### src/rtl/seq_controller_if.sv
// Memory bus between the sequencing controller (master) and instruction/data memory (slave).
interface seq_controller_if;
    logic [15:0] mem_addr;
    logic        mem_rd;
    logic        mem_wr;
    logic [15:0] mem_rdata;
    logic        mem_ready;

    modport master (
        output mem_addr, mem_rd, mem_wr,
        input  mem_rdata, mem_ready
    );

    modport slave (
        input  mem_addr, mem_rd, mem_wr,
        output mem_rdata, mem_ready
    );
endinterface

### src/rtl/seq_controller.sv
// Multi-cycle Moore sequencer: fetch/decode/execute/memory/write-back for a 16-bit
// single-bus datapath, with HALT left only through the asynchronous reset.
module seq_controller #(
    parameter logic [15:0] PC_RESET = 16'h0000,
    parameter logic [3:0]  HALT_OP  = 4'hF
) (
    input  logic              clock,
    input  logic              reset,
    seq_controller_if.master  bus,
    input  logic [15:0]       rs_data,
    input  logic              alu_zero,
    output logic [15:0]       ir,
    output logic [15:0]       pc,
    output logic [2:0]        s_alu,
    output logic              rf_we,
    output logic [2:0]        rf_waddr,
    output logic              rf_src_mem,
    output logic              halted
);

    typedef enum logic [2:0] {
        S_FETCH,
        S_DECODE,
        S_EXEC,
        S_MEM,
        S_WB,
        S_HALT
    } state_t;

    state_t      state_q, state_d;
    logic [15:0] pc_q, pc_d;
    logic [15:0] ir_q, ir_d;

    logic [3:0]  opcode;
    logic        is_halt, is_alu, is_load, is_store, is_brz, is_jmp;
    logic [15:0] mem_addr_o;
    logic        mem_rd_o, mem_wr_o;

    assign opcode = ir_q[15:12];

    // HALT_OP takes priority so a remapped halt opcode overrides its default class
    always_comb begin
        is_halt  = (opcode == HALT_OP);
        is_alu   = !is_halt && !opcode[3];
        is_load  = !is_halt && (opcode == 4'h8);
        is_store = !is_halt && (opcode == 4'h9);
        is_brz   = !is_halt && (opcode == 4'hA);
        is_jmp   = !is_halt && (opcode == 4'hB);
    end

    always_ff @(posedge clock or posedge reset) begin
        if (reset) begin
            state_q <= S_FETCH;
            pc_q    <= PC_RESET;
            ir_q    <= 16'h0000;
        end else begin
            state_q <= state_d;
            pc_q    <= pc_d;
            ir_q    <= ir_d;
        end
    end

    always_comb begin
        state_d    = state_q;
        pc_d       = pc_q;
        ir_d       = ir_q;
        mem_addr_o = pc_q;
        mem_rd_o   = 1'b0;
        mem_wr_o   = 1'b0;
        s_alu      = 3'b000;
        rf_we      = 1'b0;
        rf_src_mem = 1'b0;
        halted     = 1'b0;

        case (state_q)
            S_FETCH: begin
                mem_rd_o = 1'b1;
                if (bus.mem_ready) begin
                    ir_d    = bus.mem_rdata;
                    pc_d    = pc_q + 16'd1;
                    state_d = S_DECODE;
                end
            end
            S_DECODE: begin
                if (is_halt) begin
                    state_d = S_HALT;
                end else if (is_alu) begin
                    state_d = S_EXEC;
                end else if (is_load || is_store) begin
                    state_d = S_MEM;
                end else begin
                    state_d = S_FETCH;
                    if (is_brz && alu_zero) pc_d = pc_q + {{8{ir_q[7]}}, ir_q[7:0]};
                    if (is_jmp)             pc_d = {4'h0, ir_q[11:0]};
                end
            end
            S_EXEC: begin
                s_alu   = opcode[2:0];
                state_d = S_WB;
            end
            S_MEM: begin
                mem_addr_o = rs_data;
                mem_rd_o   = is_load;
                mem_wr_o   = is_store;
                if (bus.mem_ready) state_d = is_load ? S_WB : S_FETCH;
            end
            S_WB: begin
                rf_we      = 1'b1;
                rf_src_mem = is_load;
                if (is_alu) s_alu = opcode[2:0];
                state_d    = S_FETCH;
            end
            S_HALT: begin
                halted = 1'b1;
            end
            default: begin
                state_d = S_FETCH;
            end
        endcase
    end

    assign bus.mem_addr = mem_addr_o;
    assign bus.mem_rd   = mem_rd_o;
    assign bus.mem_wr   = mem_wr_o;
    assign rf_waddr     = ir_q[11:9];
    assign ir           = ir_q;
    assign pc           = pc_q;

endmodule
### src/flat_wrapper.sv
// flat-port wrapper written by rule: the top's interface ports become plain ports
module seq_controller_flat 
#(
    parameter logic [15:0] PC_RESET = 16'h0000,
    parameter logic [3:0]  HALT_OP  = 4'hF
)
  (clock, reset, rs_data, alu_zero, ir, pc, s_alu, rf_we, rf_waddr, rf_src_mem, halted, bus_mem_addr, bus_mem_rd, bus_mem_wr, bus_mem_rdata, bus_mem_ready);
  seq_controller_if bus_i ();
  input  logic clock;
  input  logic reset;
  input  logic [15:0] rs_data;
  input  logic alu_zero;
  output logic [15:0] ir;
  output logic [15:0] pc;
  output logic [2:0] s_alu;
  output logic rf_we;
  output logic [2:0] rf_waddr;
  output logic rf_src_mem;
  output logic halted;
  output wire logic [$bits(bus_i.mem_addr)-1:0] bus_mem_addr;
  output wire logic [$bits(bus_i.mem_rd)-1:0] bus_mem_rd;
  output wire logic [$bits(bus_i.mem_wr)-1:0] bus_mem_wr;
  input wire logic [$bits(bus_i.mem_rdata)-1:0] bus_mem_rdata;
  input wire logic [$bits(bus_i.mem_ready)-1:0] bus_mem_ready;
  assign bus_mem_addr = bus_i.mem_addr;
  assign bus_mem_rd = bus_i.mem_rd;
  assign bus_mem_wr = bus_i.mem_wr;
  assign bus_i.mem_rdata = bus_mem_rdata;
  assign bus_i.mem_ready = bus_mem_ready;
  seq_controller #(.PC_RESET(PC_RESET), .HALT_OP(HALT_OP)) u_core (.clock(clock), .reset(reset), .bus(bus_i), .rs_data(rs_data), .alu_zero(alu_zero), .ir(ir), .pc(pc), .s_alu(s_alu), .rf_we(rf_we), .rf_waddr(rf_waddr), .rf_src_mem(rf_src_mem), .halted(halted));
endmodule
### config.mk
export PLATFORM = ihp-sg13g2
export DESIGN_NAME = seq_controller_flat
export DESIGN_NICKNAME = d
export VERILOG_FILES = /design/src/rtl/seq_controller_if.sv /design/src/rtl/seq_controller.sv /design/src/flat_wrapper.sv
export SDC_FILE = /design/constraint.sdc
export NUM_CORES = 1
export LEC_CHECK = 0
export BUFFER_PORTS_ARGS = -buffer_cell sg13g2_buf_4
export CAP_MARGIN = 5
export CORE_ASPECT_RATIO = 1.25
export CORE_MARGIN = 18
export CORE_UTILIZATION = 59
export CTS_BUF_LIST = sg13g2_buf_8
export CTS_CLUSTER_SIZE = 5
export DETAILED_ROUTE_END_ITERATION = 7
export PLACE_DENSITY = 0.95
export SLEW_MARGIN = 40
export SYNTH_ARGS = -nofsm -noshare
export SYNTH_HDL_FRONTEND = slang
export SYNTH_SLANG_ARGS = --single-unit
### constraint.sdc
create_clock -name clock -period 2 [get_ports clock]
set_input_delay 0.2 -clock clock [delete_from_list [all_inputs] [get_ports clock]]
set_output_delay 0.2 -clock clock [all_outputs]
set_load 0.02 [all_outputs]
### ihp-sg13g2_excerpts/config.mk
# From ihp-sg13g2/config.mk (excerpt)
# The design's config.mk overrides what is set with ?=.
export DONT_USE_CELLS += \
sg13g2_lgcp_1 \
sg13g2_sighold \
sg13g2_slgcp_1 \
sg13g2_dfrbp_2
export MIN_ROUTING_LAYER    ?= Metal2
export MAX_ROUTING_LAYER    ?= Metal5
### ihp-sg13g2_excerpts/tech.lef
# From ihp-sg13g2/lef/sg13g2_tech.lef (excerpt)
LAYER Metal2
  TYPE ROUTING ;
  DIRECTION VERTICAL ;
  PITCH 0.48 ;
  WIDTH 0.20 ;
END Metal2
LAYER Metal3
  TYPE ROUTING ;
  DIRECTION HORIZONTAL ;
  PITCH 0.42 ;
  WIDTH 0.20 ;
END Metal3
LAYER Metal4
  TYPE ROUTING ;
  DIRECTION VERTICAL ;
  PITCH 0.48 ;
  WIDTH 0.20 ;
END Metal4
LAYER Metal5
  TYPE ROUTING ;
  DIRECTION HORIZONTAL ;
  PITCH 0.42 ;
  WIDTH 0.20 ;
END Metal5
# From ihp-sg13g2/lef/sg13g2_stdcell.lef (excerpt)
SITE CoreSite
  CLASS CORE ;
  SIZE 0.48 BY 3.78 ;
END CoreSite
### ihp-sg13g2_excerpts/setRC.tcl
# From ihp-sg13g2/setRC.tcl (excerpt)
# Resistance in kohm and capacitance in pF, per um of wire. Final timing uses extracted values instead.
set_layer_rc -layer Metal2 -resistance 2.53519E-03 -capacitance 1.69121E-04
set_layer_rc -layer Metal3 -resistance 1.54329E-03 -capacitance 1.82832E-04
set_layer_rc -layer Metal4 -resistance 6.31424E-04 -capacitance 1.66454E-04
set_layer_rc -layer Metal5 -resistance 6.84051E-04 -capacitance 8.57431E-05
set_wire_rc -signal -resistance 2.07259E-03 -capacitance 1.73072E-04
set_wire_rc -clock -resistance 2.48603E-03 -capacitance 1.44812E-04
### ihp-sg13g2_excerpts/cells.lib
/* Excerpt of the cell library that the flow read, with its values unchanged. Cells: for some kinds
   of gate, the type with the most total area after synthesis (run 1). It also covers part of the
   worst setup path after layout (run 1). Delay tables are given for some arcs of that path. Of an
   arc's conditions, only those that set its delay on the path are kept. Everything else is left
   out. */
/* ihp-sg13g2/lib/sg13g2_stdcell_typ_1p20V_25C.lib */
library (sg13g2_stdcell_typ_1p20V_25C) {
  delay_model : table_lookup;
  capacitive_load_unit (1,pf);
  leakage_power_unit : "1pW";
  time_unit : "1ns";
  voltage_unit : "1V";
  nom_temperature : 25;
  nom_voltage : 1.2;
  operating_conditions (sg13g2_stdcell_typ_1p20V_25C) {
    process : 1;
    temperature : 25;
    voltage : 1.2;
  }
  lu_table_template (TIMING_DELAY_7x7ds1) {
    variable_1 : input_net_transition;
    variable_2 : total_output_net_capacitance;
  }
  cell (sg13g2_a21oi_1) {
    area : 9.072;
    cell_leakage_power : 114.477;
    pin (Y) {
      direction : "output";
      function : "!((A1*A2)+B1)";
    }
    pin (A1) {
      direction : "input";
      capacitance : 0.00301392;
      rise_capacitance : 0.00298592;
      fall_capacitance : 0.00304192;
    }
    pin (A2) {
      direction : "input";
      capacitance : 0.00304949;
      rise_capacitance : 0.00309582;
      fall_capacitance : 0.00300316;
    }
    pin (B1) {
      direction : "input";
      capacitance : 0.00287829;
      rise_capacitance : 0.0029488;
      fall_capacitance : 0.00280779;
    }
  }
  cell (sg13g2_a22oi_1) {
    area : 10.8486;
    pin (Y) {
      direction : "output";
      function : "!((A1*A2)+(B1*B2))";
      timing () {
        related_pin : "A1";
        timing_sense : negative_unate;
        timing_type : combinational;
        when : "(A2 * B1)";
        cell_rise (TIMING_DELAY_7x7ds1) {
          index_1 ("0.0186, 0.0966, 0.174, 0.3294, 0.6408, 1.263, 2.5074");
          index_2 ("0.001, 0.0234, 0.039, 0.0648, 0.108, 0.18, 0.3");
          values ( \
            "0.0540753, 0.18555, 0.275741, 0.42466, 0.673304, 1.08868, 1.77972", \
            "0.082028, 0.218856, 0.30942, 0.458536, 0.708053, 1.12288, 1.8149", \
            "0.0986505, 0.246579, 0.337953, 0.48735, 0.737021, 1.15301, 1.84438", \
            "0.11957, 0.295256, 0.392474, 0.545019, 0.79541, 1.21098, 1.90293", \
            "0.143134, 0.372397, 0.485575, 0.65223, 0.911946, 1.33081, 2.02332", \
            "0.166266, 0.481339, 0.623826, 0.822824, 1.11447, 1.55669, 2.25885", \
            "0.194289, 0.6241, 0.817698, 1.07641, 1.43095, 1.94219, 2.70033" \
          );
        }
      }
    }
    pin (A1) {
      direction : "input";
      capacitance : 0.00310361;
      rise_capacitance : 0.00308057;
      fall_capacitance : 0.00312665;
    }
    pin (A2) {
      direction : "input";
      capacitance : 0.00309569;
      rise_capacitance : 0.00314706;
      fall_capacitance : 0.00304433;
    }
    pin (B1) {
      direction : "input";
      capacitance : 0.00303787;
      rise_capacitance : 0.00317505;
      fall_capacitance : 0.0029007;
    }
    pin (B2) {
      direction : "input";
      capacitance : 0.00301539;
      rise_capacitance : 0.00307879;
      fall_capacitance : 0.002952;
    }
  }
  cell (sg13g2_dfrbpq_1) {
    area : 48.9888;
    cell_leakage_power : 510.516;
    pin (Q) {
      direction : "output";
      function : "IQ";
    }
    pin (CLK) {
      direction : "input";
      capacitance : 0.00276968;
      rise_capacitance : 0.00296935;
      fall_capacitance : 0.00253673;
    }
    pin (D) {
      direction : "input";
      capacitance : 0.00141962;
      rise_capacitance : 0.00140953;
      fall_capacitance : 0.00142972;
    }
    pin (RESET_B) {
      direction : "input";
      capacitance : 0.00508666;
      rise_capacitance : 0.00509659;
      fall_capacitance : 0.00507838;
    }
    ff (IQ,IQN) {
      clear : "RESET_B'";
      clocked_on : "CLK";
      next_state : "D";
    }
  }
  cell (sg13g2_mux2_1) {
    area : 18.144;
    cell_leakage_power : 246.339;
    pin (X) {
      direction : "output";
      function : "(!S*A0)+(S*A1)";
      timing () {
        related_pin : "S";
        timing_sense : negative_unate;
        timing_type : combinational;
        when : "(A0 * !A1)";
        cell_fall (TIMING_DELAY_7x7ds1) {
          index_1 ("0.0186, 0.0966, 0.174, 0.3294, 0.6408, 1.263, 2.5074");
          index_2 ("0.001, 0.0234, 0.039, 0.0648, 0.108, 0.18, 0.3");
          values ( \
            "0.138607, 0.204684, 0.240811, 0.299048, 0.395457, 0.555442, 0.821987", \
            "0.171992, 0.237997, 0.274246, 0.332492, 0.428918, 0.58914, 0.855724", \
            "0.193266, 0.259153, 0.295551, 0.353757, 0.450214, 0.610351, 0.876965", \
            "0.223782, 0.289763, 0.326061, 0.384371, 0.480781, 0.640974, 0.90745", \
            "0.268417, 0.334422, 0.370815, 0.429111, 0.525507, 0.685743, 0.952196", \
            "0.330238, 0.396961, 0.433315, 0.491585, 0.588106, 0.748273, 1.01484", \
            "0.412935, 0.481315, 0.517845, 0.576458, 0.672935, 0.833431, 1.0999" \
          );
        }
      }
    }
    pin (A0) {
      direction : "input";
      capacitance : 0.00278055;
      rise_capacitance : 0.00282301;
      fall_capacitance : 0.00273808;
    }
    pin (A1) {
      direction : "input";
      capacitance : 0.00288461;
      rise_capacitance : 0.0029269;
      fall_capacitance : 0.00284232;
    }
    pin (S) {
      direction : "input";
      capacitance : 0.00505031;
      rise_capacitance : 0.00509659;
      fall_capacitance : 0.00500403;
    }
  }
  cell (sg13g2_or2_1) {
    area : 9.072;
    pin (X) {
      direction : "output";
      function : "(A+B)";
      timing () {
        related_pin : "B";
        timing_sense : positive_unate;
        timing_type : combinational;
        cell_fall (TIMING_DELAY_7x7ds1) {
          index_1 ("0.0186, 0.0966, 0.174, 0.3294, 0.6408, 1.263, 2.5074");
          index_2 ("0.001, 0.0234, 0.039, 0.0648, 0.108, 0.18, 0.3");
          values ( \
            "0.0860163, 0.150795, 0.186651, 0.244755, 0.340859, 0.500857, 0.767174", \
            "0.117977, 0.183621, 0.219802, 0.277703, 0.373874, 0.533891, 0.800031", \
            "0.140645, 0.207804, 0.244218, 0.302437, 0.398807, 0.558768, 0.825166", \
            "0.173712, 0.24389, 0.280525, 0.338969, 0.435678, 0.595908, 0.862273", \
            "0.219241, 0.296161, 0.333912, 0.39195, 0.488291, 0.648049, 0.914875", \
            "0.278542, 0.368128, 0.406942, 0.465618, 0.561354, 0.720658, 0.987016", \
            "0.355177, 0.464747, 0.507278, 0.568846, 0.667107, 0.827075, 1.09223" \
          );
        }
      }
    }
    pin (A) {
      direction : "input";
      capacitance : 0.00246875;
      rise_capacitance : 0.0024593;
      fall_capacitance : 0.00247819;
    }
    pin (B) {
      direction : "input";
      capacitance : 0.00229712;
      rise_capacitance : 0.00234896;
      fall_capacitance : 0.00224527;
    }
  }
}
## Cells and area after synthesis (run 1), for the excerpt's cell types

Instances and area:

| cell type | count | area of all instances (µm²) |
|---|---|---|
| dfrbpq_1 | 35 | 1,714.6 |
| mux2_1 | 37 | 671.3 |
| a21oi_1 | 29 | 263.1 |
| a22oi_1 | 14 | 151.9 |
| or2_1 | 7 | 63.5 |
| other types (28) | 229 | 2,188.2 |
| all cells | 351 | 5,052.6 |

## Worst setup path after layout (run 1), arc by arc

With extracted wires. A load is pins plus wire; the timer also models wire resistance, so a delay can differ from the table's value at that load.

- Kind: reg-to-reg
- Clock arrival at the launching flip-flop: 0.1728 ns

Arcs:

| cell type | arc | edge in and out | wire delay to the input (ns) | slew at the input (ns) | load capacitance (pF) | arc delay (ns) | output arrival (ns) |
|---|---|---|---|---|---|---|---|
| dfrbpq_1 | CLK -> Q | rise -> rise | 0.0000 | 0.0300 | 0.0387 | 0.2694 | 0.4422 |
| inv_1 | A -> Y | rise -> fall | 0.0003 | 0.1621 | 0.0121 | 0.0974 | 0.5399 |
| a221oi_1 | A1 -> Y | fall -> rise | 0.0000 | 0.0711 | 0.0221 | 0.3158 | 0.8557 |
| a21oi_1 | A2 -> Y | rise -> fall | 0.0004 | 0.3301 | 0.0045 | 0.1404 | 0.9966 |
| a21o_1 | B1 -> X | fall -> fall | 0.0000 | 0.0836 | 0.0172 | 0.1641 | 1.1607 |
| buf_1 | A -> X | fall -> fall | 0.0001 | 0.0694 | 0.0339 | 0.1533 | 1.3141 |
| a22oi_1 | A1 -> Y | fall -> rise | 0.0005 | 0.1104 | 0.0069 | 0.1215 | 1.4361 |
| mux2_1 | S -> X | rise -> fall | 0.0000 | 0.1079 | 0.0065 | 0.1914 | 1.6275 |
| or2_1 | B -> X | fall -> fall | 0.0001 | 0.0439 | 0.0017 | 0.0984 | 1.7259 |

- Arrival time: 1.7259 ns
- Data required time: 2.0612 ns
- Setup slack: 0.3352 ns

==> impl_metrics.env, run 1 <==
export IMPL_status="finished clean"
export IMPL_drtIter0Drc=336
export IMPL_seq_area_frac_synth=0.339
export IMPL_nets=498
export IMPL_io_buffers=94
export IMPL_comb_power_share=0.554
export IMPL_worst_slew_pin_slew_ns=0.367
export IMPL_drc=0
export IMPL_synth_area_leaders="dfrbpq_1, mux2_1, a21oi_1"
export IMPL_ctsResizeCount=0
export IMPL_final_area_um2=6620
export IMPL_grt_use_total=0.112
export IMPL_multiInputGateArea_um2=2980
export IMPL_drtPass1Iterations=4
export IMPL_setup_violations_final=0
export IMPL_io_pin_count=95
export IMPL_fin_crit_sh=0.832
export IMPL_p_switching_w=0.00200
export IMPL_clk_pin_slew_ns=0.03
export IMPL_die_h_um=139
export IMPL_nFillCells=334
export IMPL_fin_hold_ws_ns=0.219
export IMPL_drv_cap=0
export IMPL_finClkSkew_ns=0.00326
export IMPL_slew_headroom=0.854
export IMPL_routedWlPerCell_um=28.4
export IMPL_tns_ns=0
export IMPL_coreArea_um2=8380
export IMPL_cts_path_max_buffers=2
export IMPL_max_stage_delay_ns=0.32
export IMPL_rsz0062_at_grt="false"
export IMPL_die_x_um=119
export IMPL_ir_drop_mv=5.86
export IMPL_timing_rr_start="u_core.pc[3]"
export IMPL_synth_top_area_cell="dfrbpq_1"
export IMPL_slowest_stage="a221oi_1"
export IMPL_drv_slew=0
export IMPL_taps=0
export IMPL_syn_nets=387
export IMPL_grt_pass1_wl_um=20400
export IMPL_antenna_found_initial=0
export IMPL_synth_commonest_cells="mux2_1, dfrbpq_1, nor2_1"
export IMPL_placed_area_um2=6380
export IMPL_drv_fanout=0
export IMPL_p_leak_nw=169
export IMPL_num_antenna_cells=0
export IMPL_min_delay_start="bus_mem_rdata[11]"
export IMPL_layout_drive_gt1_share=0.249
export IMPL_row_count=27
export IMPL_syn_area_um2=5050
export IMPL_synth_top_area_frac=0.339
export IMPL_p_sw_frac=0.401
export IMPL_cts_tree="built"
export IMPL_setup_worst_path_start="u_core.pc[3]"
export IMPL_critPathKind="register to register"
export IMPL_globalRouteOverflowTotal=0
export IMPL_min_path_type="input port to register"
export IMPL_grt_max_degree=9
export IMPL_cts_inserted_buffers=9
export IMPL_ant_nets=0
export IMPL_wirelength_um=13200
export IMPL_p_per_area_nw_per_um2=755
export IMPL_syn_area_per_cell_um2=14.4
export IMPL_start_util=0.603
export IMPL_path_buf_inv=2
export IMPL_clockPowerShare=0.110
export IMPL_gp_congestion=0.541
export IMPL_cts_root_buffer="buf_8"
export IMPL_end_kind="register"
export IMPL_areaGrowthSynthToFinish_pct=31.0
export IMPL_crit_chain="inv_1 -> a221oi_1 -> a21oi_1 -> a21o_1 -> buf_1 -> a22oi_1 -> mux2_1 -> or2_1"
export IMPL_dp_hpwl_um=10400
export IMPL_post_route_util=0.790
export IMPL_worstPathArrival_ns=1.73
export IMPL_intPower_w=0.00299
export IMPL_h_tree_depth=3
export IMPL_die_area_um2=16600
export IMPL_synth_seq_cells=35
export IMPL_postCtsSetupRepairBufs=0
export IMPL_via_count=3125
export IMPL_worst_ep_required_time_ns=2.06
export IMPL_pwr_share_seq=0.336
export IMPL_cts_sinks=35
export IMPL_regArea_um2=1710
export IMPL_viasPerCell=6.72
export IMPL_ys_warn_count=1
export IMPL_clock_latency_ns=0.17
export IMPL_synth_cell_types=33
export IMPL_final_hold_viol_count=0
export IMPL_crit_family="compound AO/OA/AOI/OAI gates"
export IMPL_startpoint_type="register"
export IMPL_period_minus_slack_ns=1.66
export IMPL_fmax_mhz=601
export IMPL_grt_pass1_vias=2867
export IMPL_worstPathMaxFanout=8
export IMPL_yosysMostFrequentCell="mux2_1"
export IMPL_synthCells=351
export IMPL_cts_hold_buffers=0
export IMPL_ys_flop_type="dfrbpq_1"
[stage by stage]
step	setup slack, ns	total power [W]	instances
final	0.335	0.00500	465
after CTS	0.403	0.00499	465
after global placement	0.474	0.00431	451
after global routing	0.280	0.00530	465
after floorplan	0.584	0.00342	351
after detailed placement	0.428	0.00441	451
[logic make-up (layout without fill, tap and decap cells)]
kind of cell / after synthesis / after routing / synth area share
muxes: 37 / 37 / 0.133
AOI/OAI and AO/OA: 88 / 88 / 0.179
and+or+nand+nor: 136 / 136 / 0.241
xor gates and xnor gates: 13 / 13 / 0.0373
buffers and inverters: 42 / 156 / 0.0711
DFF: 35 / 35 / 0.339
[layout by cell type (no fill, tap or decap), drive strengths merged]
master  count
nor3        9
a22oi      14
a21o        8
or4         2
nor4        1
a21oi      31
inv        21
nand2b      9
or2         7
nor2b       4
a221oi      7
dfrbpq     35
nand2      24
or3         3
xor2        2
mux2       37
nand3      17
xnor2      11
and2       13
and4        3
o21ai      28
nor2       37
nand3b      2
nand4       5
buf       135
[flip-flops by register name, summed over array words and instances (netlist names)]
register,cells
u_core.ir,16
u_core.pc,16
u_core.state_q,3
[worst paths after layout]
| path | to | slack, ns | depth (start not counted) |
|---|---|---|---|
| setup / recovery | u_core.pc[15] | 0.34 | 8 |
| hold / removal | u_core.ir[11] | 0.22 | 2 |
| setup reg to reg | u_core.pc[15] | 0.34 | 8 |
| hold reg to reg | u_core.ir[8] | 0.35 | 1 |
| max in group asynchronous | u_core.ir[3] | 1.06 | 4 |
| min in group asynchronous | u_core.ir[10] | 0.36 | 2 |
[power groups by stage]
stage / combinational [W] / sequential, W / clock, W
floorplan: 0.00167 / 0.00175 / 0
global placement: 0.00265 / 0.00166 / 0
detailed placement: 0.00273 / 0.00168 / 0
CTS: 0.00276 / 0.00168 / 0.000555
global route: 0.00298 / 0.00172 / 0.000593
finish: 0.00277 / 0.00168 / 0.000550
[area by class of cell]
| cell class | instances | area share |
|---|---|---|
| Clock buffer | 9 | 0.0321 |
| Clock inverter | 5 | 0.00411 |
| Inverter | 16 | 0.0132 |
| Multi-Input combinational cell | 274 | 0.450 |
| Sequential cell | 35 | 0.259 |
| Timing Repair Buffer | 126 | 0.242 |
[per-layer routing]
| layer | wire [um] | vias to the layer above | track usage |
|---|---|---|---|
| Metal1 | - | 1486 | - |
| Metal2 | 7060 | 1432 | 0.322 |
| Metal3 | 4830 | 197 | 0.141 |
| Metal4 | 1270 | 10 | 0.00911 |
| Metal5 | 61 | - | 0 |
Power figures use the tool's default switching activity.
==> run 2: changes to the inputs <==
CORE_UTILIZATION = 49   (was 59)
PLACE_DENSITY = 0.88   (was 0.95)
clock period = 1.5 ns   (was 2 ns; I/O delays follow)
==> run 2 against run 1 <==
First-iteration DRC count increased by 15%. Power increased by 36%. Fmax increased by 21%. Global-route usage decreased by 1.1 points. Critical path depth increased by 1. Sequential cell count unchanged. Worst hold slack got worse by 0.056 ns. Count of clock-buffer cells in the layout unchanged. Via count increased by 1.4%. Highest routed layer is now Metal4.
==> impl_metrics.env, run 2 (synthesized netlist as in run 1, its figures left out) <==
export IMPL_worstPathMaxFanout=8
export IMPL_h_tree_depth=3
export IMPL_p_switching_w=0.00271
export IMPL_cts_root_buffer="buf_8"
export IMPL_regArea_um2=1720
export IMPL_areaGrowthSynthToFinish_pct=35.5
export IMPL_period_minus_slack_ns=1.38
export IMPL_gp_congestion=0.557
export IMPL_min_path_type="input port to register"
export IMPL_grt_max_degree=9
export IMPL_tns_ns=0
export IMPL_viasPerCell=6.44
export IMPL_io_buffers=94
export IMPL_cts_tree="built"
export IMPL_fin_crit_sh=0.921
export IMPL_fmax_mhz=724
export IMPL_finClkSkew_ns=0.00248
export IMPL_drtIter0Drc=388
export IMPL_drv_cap=0
export IMPL_path_buf_inv=2
export IMPL_row_count=29
export IMPL_cts_sinks=35
export IMPL_crit_chain="nand2_1 -> a221oi_1 -> buf_2 -> a21oi_1 -> a21o_2 -> buf_1 -> a22oi_1 -> a221oi_1 -> a22oi_1"
export IMPL_clock_latency_ns=0.17
export IMPL_io_pin_count=95
export IMPL_crit_family="compound AO/OA/AOI/OAI gates"
export IMPL_layout_commonest_cell="buf_4"
export IMPL_stdcell_count=492
export IMPL_intPower_w=0.00410
export IMPL_multiInputGateArea_um2=2990
export IMPL_rsz0062_at_grt="false"
export IMPL_dp_cells=472
export IMPL_nets=525
export IMPL_max_stage_delay_ns=0.21
export IMPL_ir_drop_mv=7.89
export IMPL_comb_power_share=0.570
export IMPL_nFillCells=492
export IMPL_status="finished clean"
export IMPL_coreArea_um2=9890
export IMPL_grt_pass1_vias=2980
export IMPL_taps=0
export IMPL_grt_use_total=0.101
export IMPL_cts_inserted_buffers=9
export IMPL_critPathKind="register to register"
export IMPL_drc=0
export IMPL_worst_slew_pin_slew_ns=0.214
export IMPL_num_antenna_cells=0
export IMPL_ant_nets=0
export IMPL_worstPathArrival_ns=1.43
export IMPL_via_count=3168
export IMPL_p_leak_nw=244
export IMPL_clk_pin_slew_ns=0.03
export IMPL_setup_violations_final=0
export IMPL_die_h_um=150
export IMPL_slowest_stage="dfrbpq_2"
export IMPL_grt_pass1_wl_um=20900
export IMPL_slew_headroom=0.915
export IMPL_drv_slew=0
export IMPL_final_hold_viol_count=0
export IMPL_routedWlPerCell_um=27.7
export IMPL_p_per_area_nw_per_um2=994
export IMPL_clockPowerShare=0.107
export IMPL_end_kind="register"
export IMPL_pwr_share_seq=0.323
export IMPL_globalRouteOverflowTotal=0
export IMPL_cts_path_max_buffers=2
export IMPL_antenna_found_initial=0
export IMPL_die_x_um=127
export IMPL_drv_fanout=0
export IMPL_worst_ep_required_time_ns=1.54
export IMPL_startpoint_type="register"
export IMPL_dp_hpwl_um=10900
export IMPL_p_sw_frac=0.398
export IMPL_wirelength_um=13600
export IMPL_layout_drive_gt1_share=0.272
export IMPL_mostFrequentLayoutCells="buf_4, buf_1, mux2_1"
export IMPL_drtPass1Iterations=4
export IMPL_die_area_um2=19000
export IMPL_start_util=0.511
run 2: changes by cell type in the layout (fill, tap and decap cells not counted), moves of 3 or more:
cell	previous run	this run
inv_1	21	18
inv_2	0	3
dfrbpq_1	35	31
buf_1	31	51
buf_2	1	8
dfrbpq_2	0	4
run 2: layout make-up:
type / count / area share
Multi-Input combinational cell: 274 / 0.436
Timing Repair Buffer: 153 / 0.264
Sequential cell: 35 / 0.251
Clock buffer: 9 / 0.0310
Inverter: 16 / 0.0135
Clock inverter: 5 / 0.00397
run 2: what timing repair did:
| item | 4_1_cts | 5_1_grt |
|---|---|---|
| resized for setup | 0 | 12 |
| pin swaps | 1 | 4 |
| setup endpoints to repair | 3 | 12 |
| hold buffers | 0 | 0 |
| setup buffers | 1 | 5 |
run 2: worst paths after layout:
check	depth (start not counted)	start	slack, ns	to
setup / recovery	9	u_core.pc[2]	0.12	u_core.pc[12]
hold / removal	2	bus_mem_ready	0.16	u_core.state_q[1]
setup reg to reg	9	u_core.pc[2]	0.12	u_core.pc[12]
hold reg to reg	1	u_core.ir[8]	0.35	u_core.ir[8]
max in group asynchronous	4	reset	0.76	u_core.ir[3]
min in group asynchronous	2	reset	0.36	u_core.pc[12]
run 2: metal layers:
layer / wire length (um) / global-route usage
Metal4: 1160 / 0.00278
Metal2: 7200 / 0.287
Metal5: 0 / 0
Metal3: 5260 / 0.133
run 2: power groups by stage:
| stage | Clock (W) | Sequential [W] | Combinational, W |
|---|---|---|---|
| final | 0.000727 | 0.00220 | 0.00388 |
| after global routing | 0.000780 | 0.00226 | 0.00421 |
| after CTS | 0.000735 | 0.00218 | 0.00386 |
| after detailed placement | 0 | 0.00219 | 0.00381 |
| after global placement | 0 | 0.00217 | 0.00370 |
| after floorplan | 0 | 0.00233 | 0.00222 |
run 2: through the flow:
stage / hold WS, ns / area [um2] / total power (W) / worst slack (ns) / util
2_1_floorplan: 0.231 / 5050 / 0.00456 / 0.0839 / -
3_3_place_gp: 0.335 / 6540 / 0.00587 / 0.0687 / 0.661
3_5_place_dp: 0.339 / 6540 / 0.00600 / 0.0153 / 0.661
4_1_cts: 0.155 / 6790 / 0.00678 / 0.0183 / 0.686
5_1_grt: 0.152 / 6850 / 0.00725 / 0.00658 / 0.692
6_report: 0.163 / 6850 / 0.00681 / 0.119 / 0.692
==> run 3: changes to the inputs <==
CORE_UTILIZATION = 55   (was 49)
PLACE_DENSITY = 0.93   (was 0.88)
clock period = 1.45 ns   (was 1.5 ns; I/O delays follow)
==> run 3 against run 2 <==
Count of clock-buffer cells in the layout unchanged. Register-to-register slack worse by 0.06 ns. Critical path type unchanged. Clock power up 5.0%. Worst hold slack worse by 0.0069 ns. Non-clock buffer count up 15. Clock skew up 0.0013 ns. Final area up 2.3%.
==> impl_metrics.env, run 3 (synthesized netlist as in run 1, its figures left out) <==
export IMPL_antenna_found_initial=0
export IMPL_viasPerCell=6.68
export IMPL_io_buffers=94
export IMPL_layout_commonest_cell="buf_4"
export IMPL_clock_latency_ns=0.17
export IMPL_row_count=28
export IMPL_finClkSkew_ns=0.00373
export IMPL_wirelength_um=14400
export IMPL_num_antenna_cells=0
export IMPL_start_util=0.559
export IMPL_p_switching_w=0.00294
export IMPL_p_sw_frac=0.402
export IMPL_cts_tree="built"
export IMPL_drv_fanout=0
export IMPL_grt_use_total=0.110
export IMPL_ir_drop_mv=14.7
export IMPL_pwr_share_seq=0.310
export IMPL_metal2_usage=0.315
export IMPL_end_kind="register"
export IMPL_regArea_um2=1730
export IMPL_setup_violations_final=0
export IMPL_taps=0
export IMPL_stdcell_count=507
export IMPL_die_area_um2=17400
export IMPL_areaGrowthSynthToFinish_pct=38.7
export IMPL_clk_pin_slew_ns=0.03
export IMPL_nFillCells=350
export IMPL_fin_crit_sh=0.959
export IMPL_comb_power_share=0.585
export IMPL_worst_slew_pin_slew_ns=0.261
export IMPL_tns_ns=0
export IMPL_cts_sinks=35
export IMPL_busiest_layer="Metal2"
export IMPL_coreArea_um2=9040
export IMPL_period_minus_slack_ns=1.39
export IMPL_worstPathMaxFanout=5
export IMPL_intPower_w=0.00437
export IMPL_grt_pass1_vias=3086
export IMPL_drv_slew=0
export IMPL_grt_pass1_wl_um=21300
export IMPL_globalRouteOverflowTotal=0
export IMPL_worst_ep_required_time_ns=1.49
export IMPL_clockPowerShare=0.104
export IMPL_slew_headroom=0.896
export IMPL_p_leak_nw=197
export IMPL_worstPathArrival_ns=1.43
export IMPL_status="finished clean"
export IMPL_p_per_area_nw_per_um2=1040
export IMPL_gp_congestion=0.538
export IMPL_via_count=3388
export IMPL_max_stage_delay_ns=0.23
export IMPL_dp_cells=481
export IMPL_routedWlPerCell_um=28.4
export IMPL_fmax_mhz=719
export IMPL_drtPass1Iterations=5
export IMPL_drv_cap=0
export IMPL_grt_max_degree=9
export IMPL_ant_nets=0
export IMPL_drtIter0Drc=369
export IMPL_multiInputGateArea_um2=2990
export IMPL_crit_chain="and4_2 -> nand4_1 -> buf_1 -> xnor2_1 -> a221oi_1 -> a21o_1 -> a22oi_1"
export IMPL_dp_hpwl_um=11100
export IMPL_slowest_stage="and4_2"
export IMPL_mostFrequentLayoutCells="buf_4, buf_1, mux2_1"
export IMPL_cts_path_max_buffers=2
export IMPL_final_hold_viol_count=0
export IMPL_fin_hold_ws_ns=0.156
export IMPL_die_h_um=143
export IMPL_rsz0062_at_grt="true"
export IMPL_drc=0
export IMPL_layout_drive_gt1_share=0.276
export IMPL_startpoint_type="register"
export IMPL_metal3_usage=0.140
export IMPL_cts_root_buffer="buf_8"
export IMPL_nets=540
export IMPL_h_tree_depth=3
export IMPL_min_path_type="input port to register"
export IMPL_gr_usage_metal4=0.00513
export IMPL_die_x_um=122
export IMPL_io_pin_count=95
export IMPL_cts_inserted_buffers=9
export IMPL_critPathKind="register to register"
==> run 3: changes by cell type in the layout (fill, tap and decap cells not counted) <==
cell	change
and2_1	+1
inv_4	+1
inv_2	-2
buf_8	+1
buf_1	+10
inv_1	+1
dfrbpq_1	-3
and2_2	-1
dfrbpq_2	+3
buf_4	+4
==> run 3: worst max-delay path: cells and delay by family, from the launching register on <==
family | cells | cell delay, ns
and+or+nand+nor | 2 | 0.42
xor gates and xnor gates | 1 | 0.10
AOI/OAI and AO/OA | 3 | 0.39
buffers and inverters | 1 | 0.13
DFF | 1 | 0.21
==> run 3: per-stage QoR <==
| step | setup WS [ns] | utilization | power (W) | cell area, um2 |
|---|---|---|---|---|
| after detailed placement | 0.00977 | 0.733 | 0.00632 | 6630 |
| after global placement | 0.0850 | 0.733 | 0.00615 | 6630 |
| after global routing | -0.0375 | 0.775 | 0.00775 | 7010 |
| after floorplan | 0.0339 | - | 0.00472 | 5050 |
| after CTS | 0.00676 | 0.759 | 0.00711 | 6870 |
| final | 0.0590 | 0.775 | 0.00731 | 7010 |
==> run 3: final cells by class <==
| class | instances | share of cell area |
|---|---|---|
| multi-input cells | 274 | 0.426 |
| repair buffers | 168 | 0.280 |
| flip-flops and latches | 35 | 0.246 |
| clock buffers | 9 | 0.0303 |
| inverters | 16 | 0.0135 |
| clock inverters | 5 | 0.00388 |
==> run 3: layer usage <==
metal   up-vias  wire length, um
Metal1     1582                -
Metal2     1556             7660
Metal3      242             5260
Metal4        8             1410
Metal5        -               71
==> run 3: final timing paths <==
kind | endpoint | slack [ns] | startpoint | cells after the start
min in group asynchronous | u_core.pc[12] | 0.30 | reset | 2
max in group asynchronous | u_core.ir[12] | 0.72 | reset | 4
setup / recovery | u_core.pc[7] | 0.06 | u_core.pc[0] | 7
hold reg to reg | u_core.ir[6] | 0.35 | u_core.ir[6] | 1
hold / removal | u_core.state_q[1] | 0.16 | bus_mem_ready | 2
setup reg to reg | u_core.pc[7] | 0.06 | u_core.pc[0] | 7
==> run 3: timing repair <==
item / in CTS / in global routing
hold buffers: 0 / 0
endpoints found under the setup margin: 0 / 20
setup buffers: 0 / 12
gates resized for setup: 0 / 21
==> run 3: power groups by stage <==
stage	registers (W)	logic, W	clock network [W]
after floorplan	0.00242	0.00230	0
after global placement	0.00222	0.00393	0
after detailed placement	0.00224	0.00408	0
after CTS	0.00223	0.00411	0.000770
after global routing	0.00232	0.00462	0.000809
final	0.00227	0.00428	0.000763
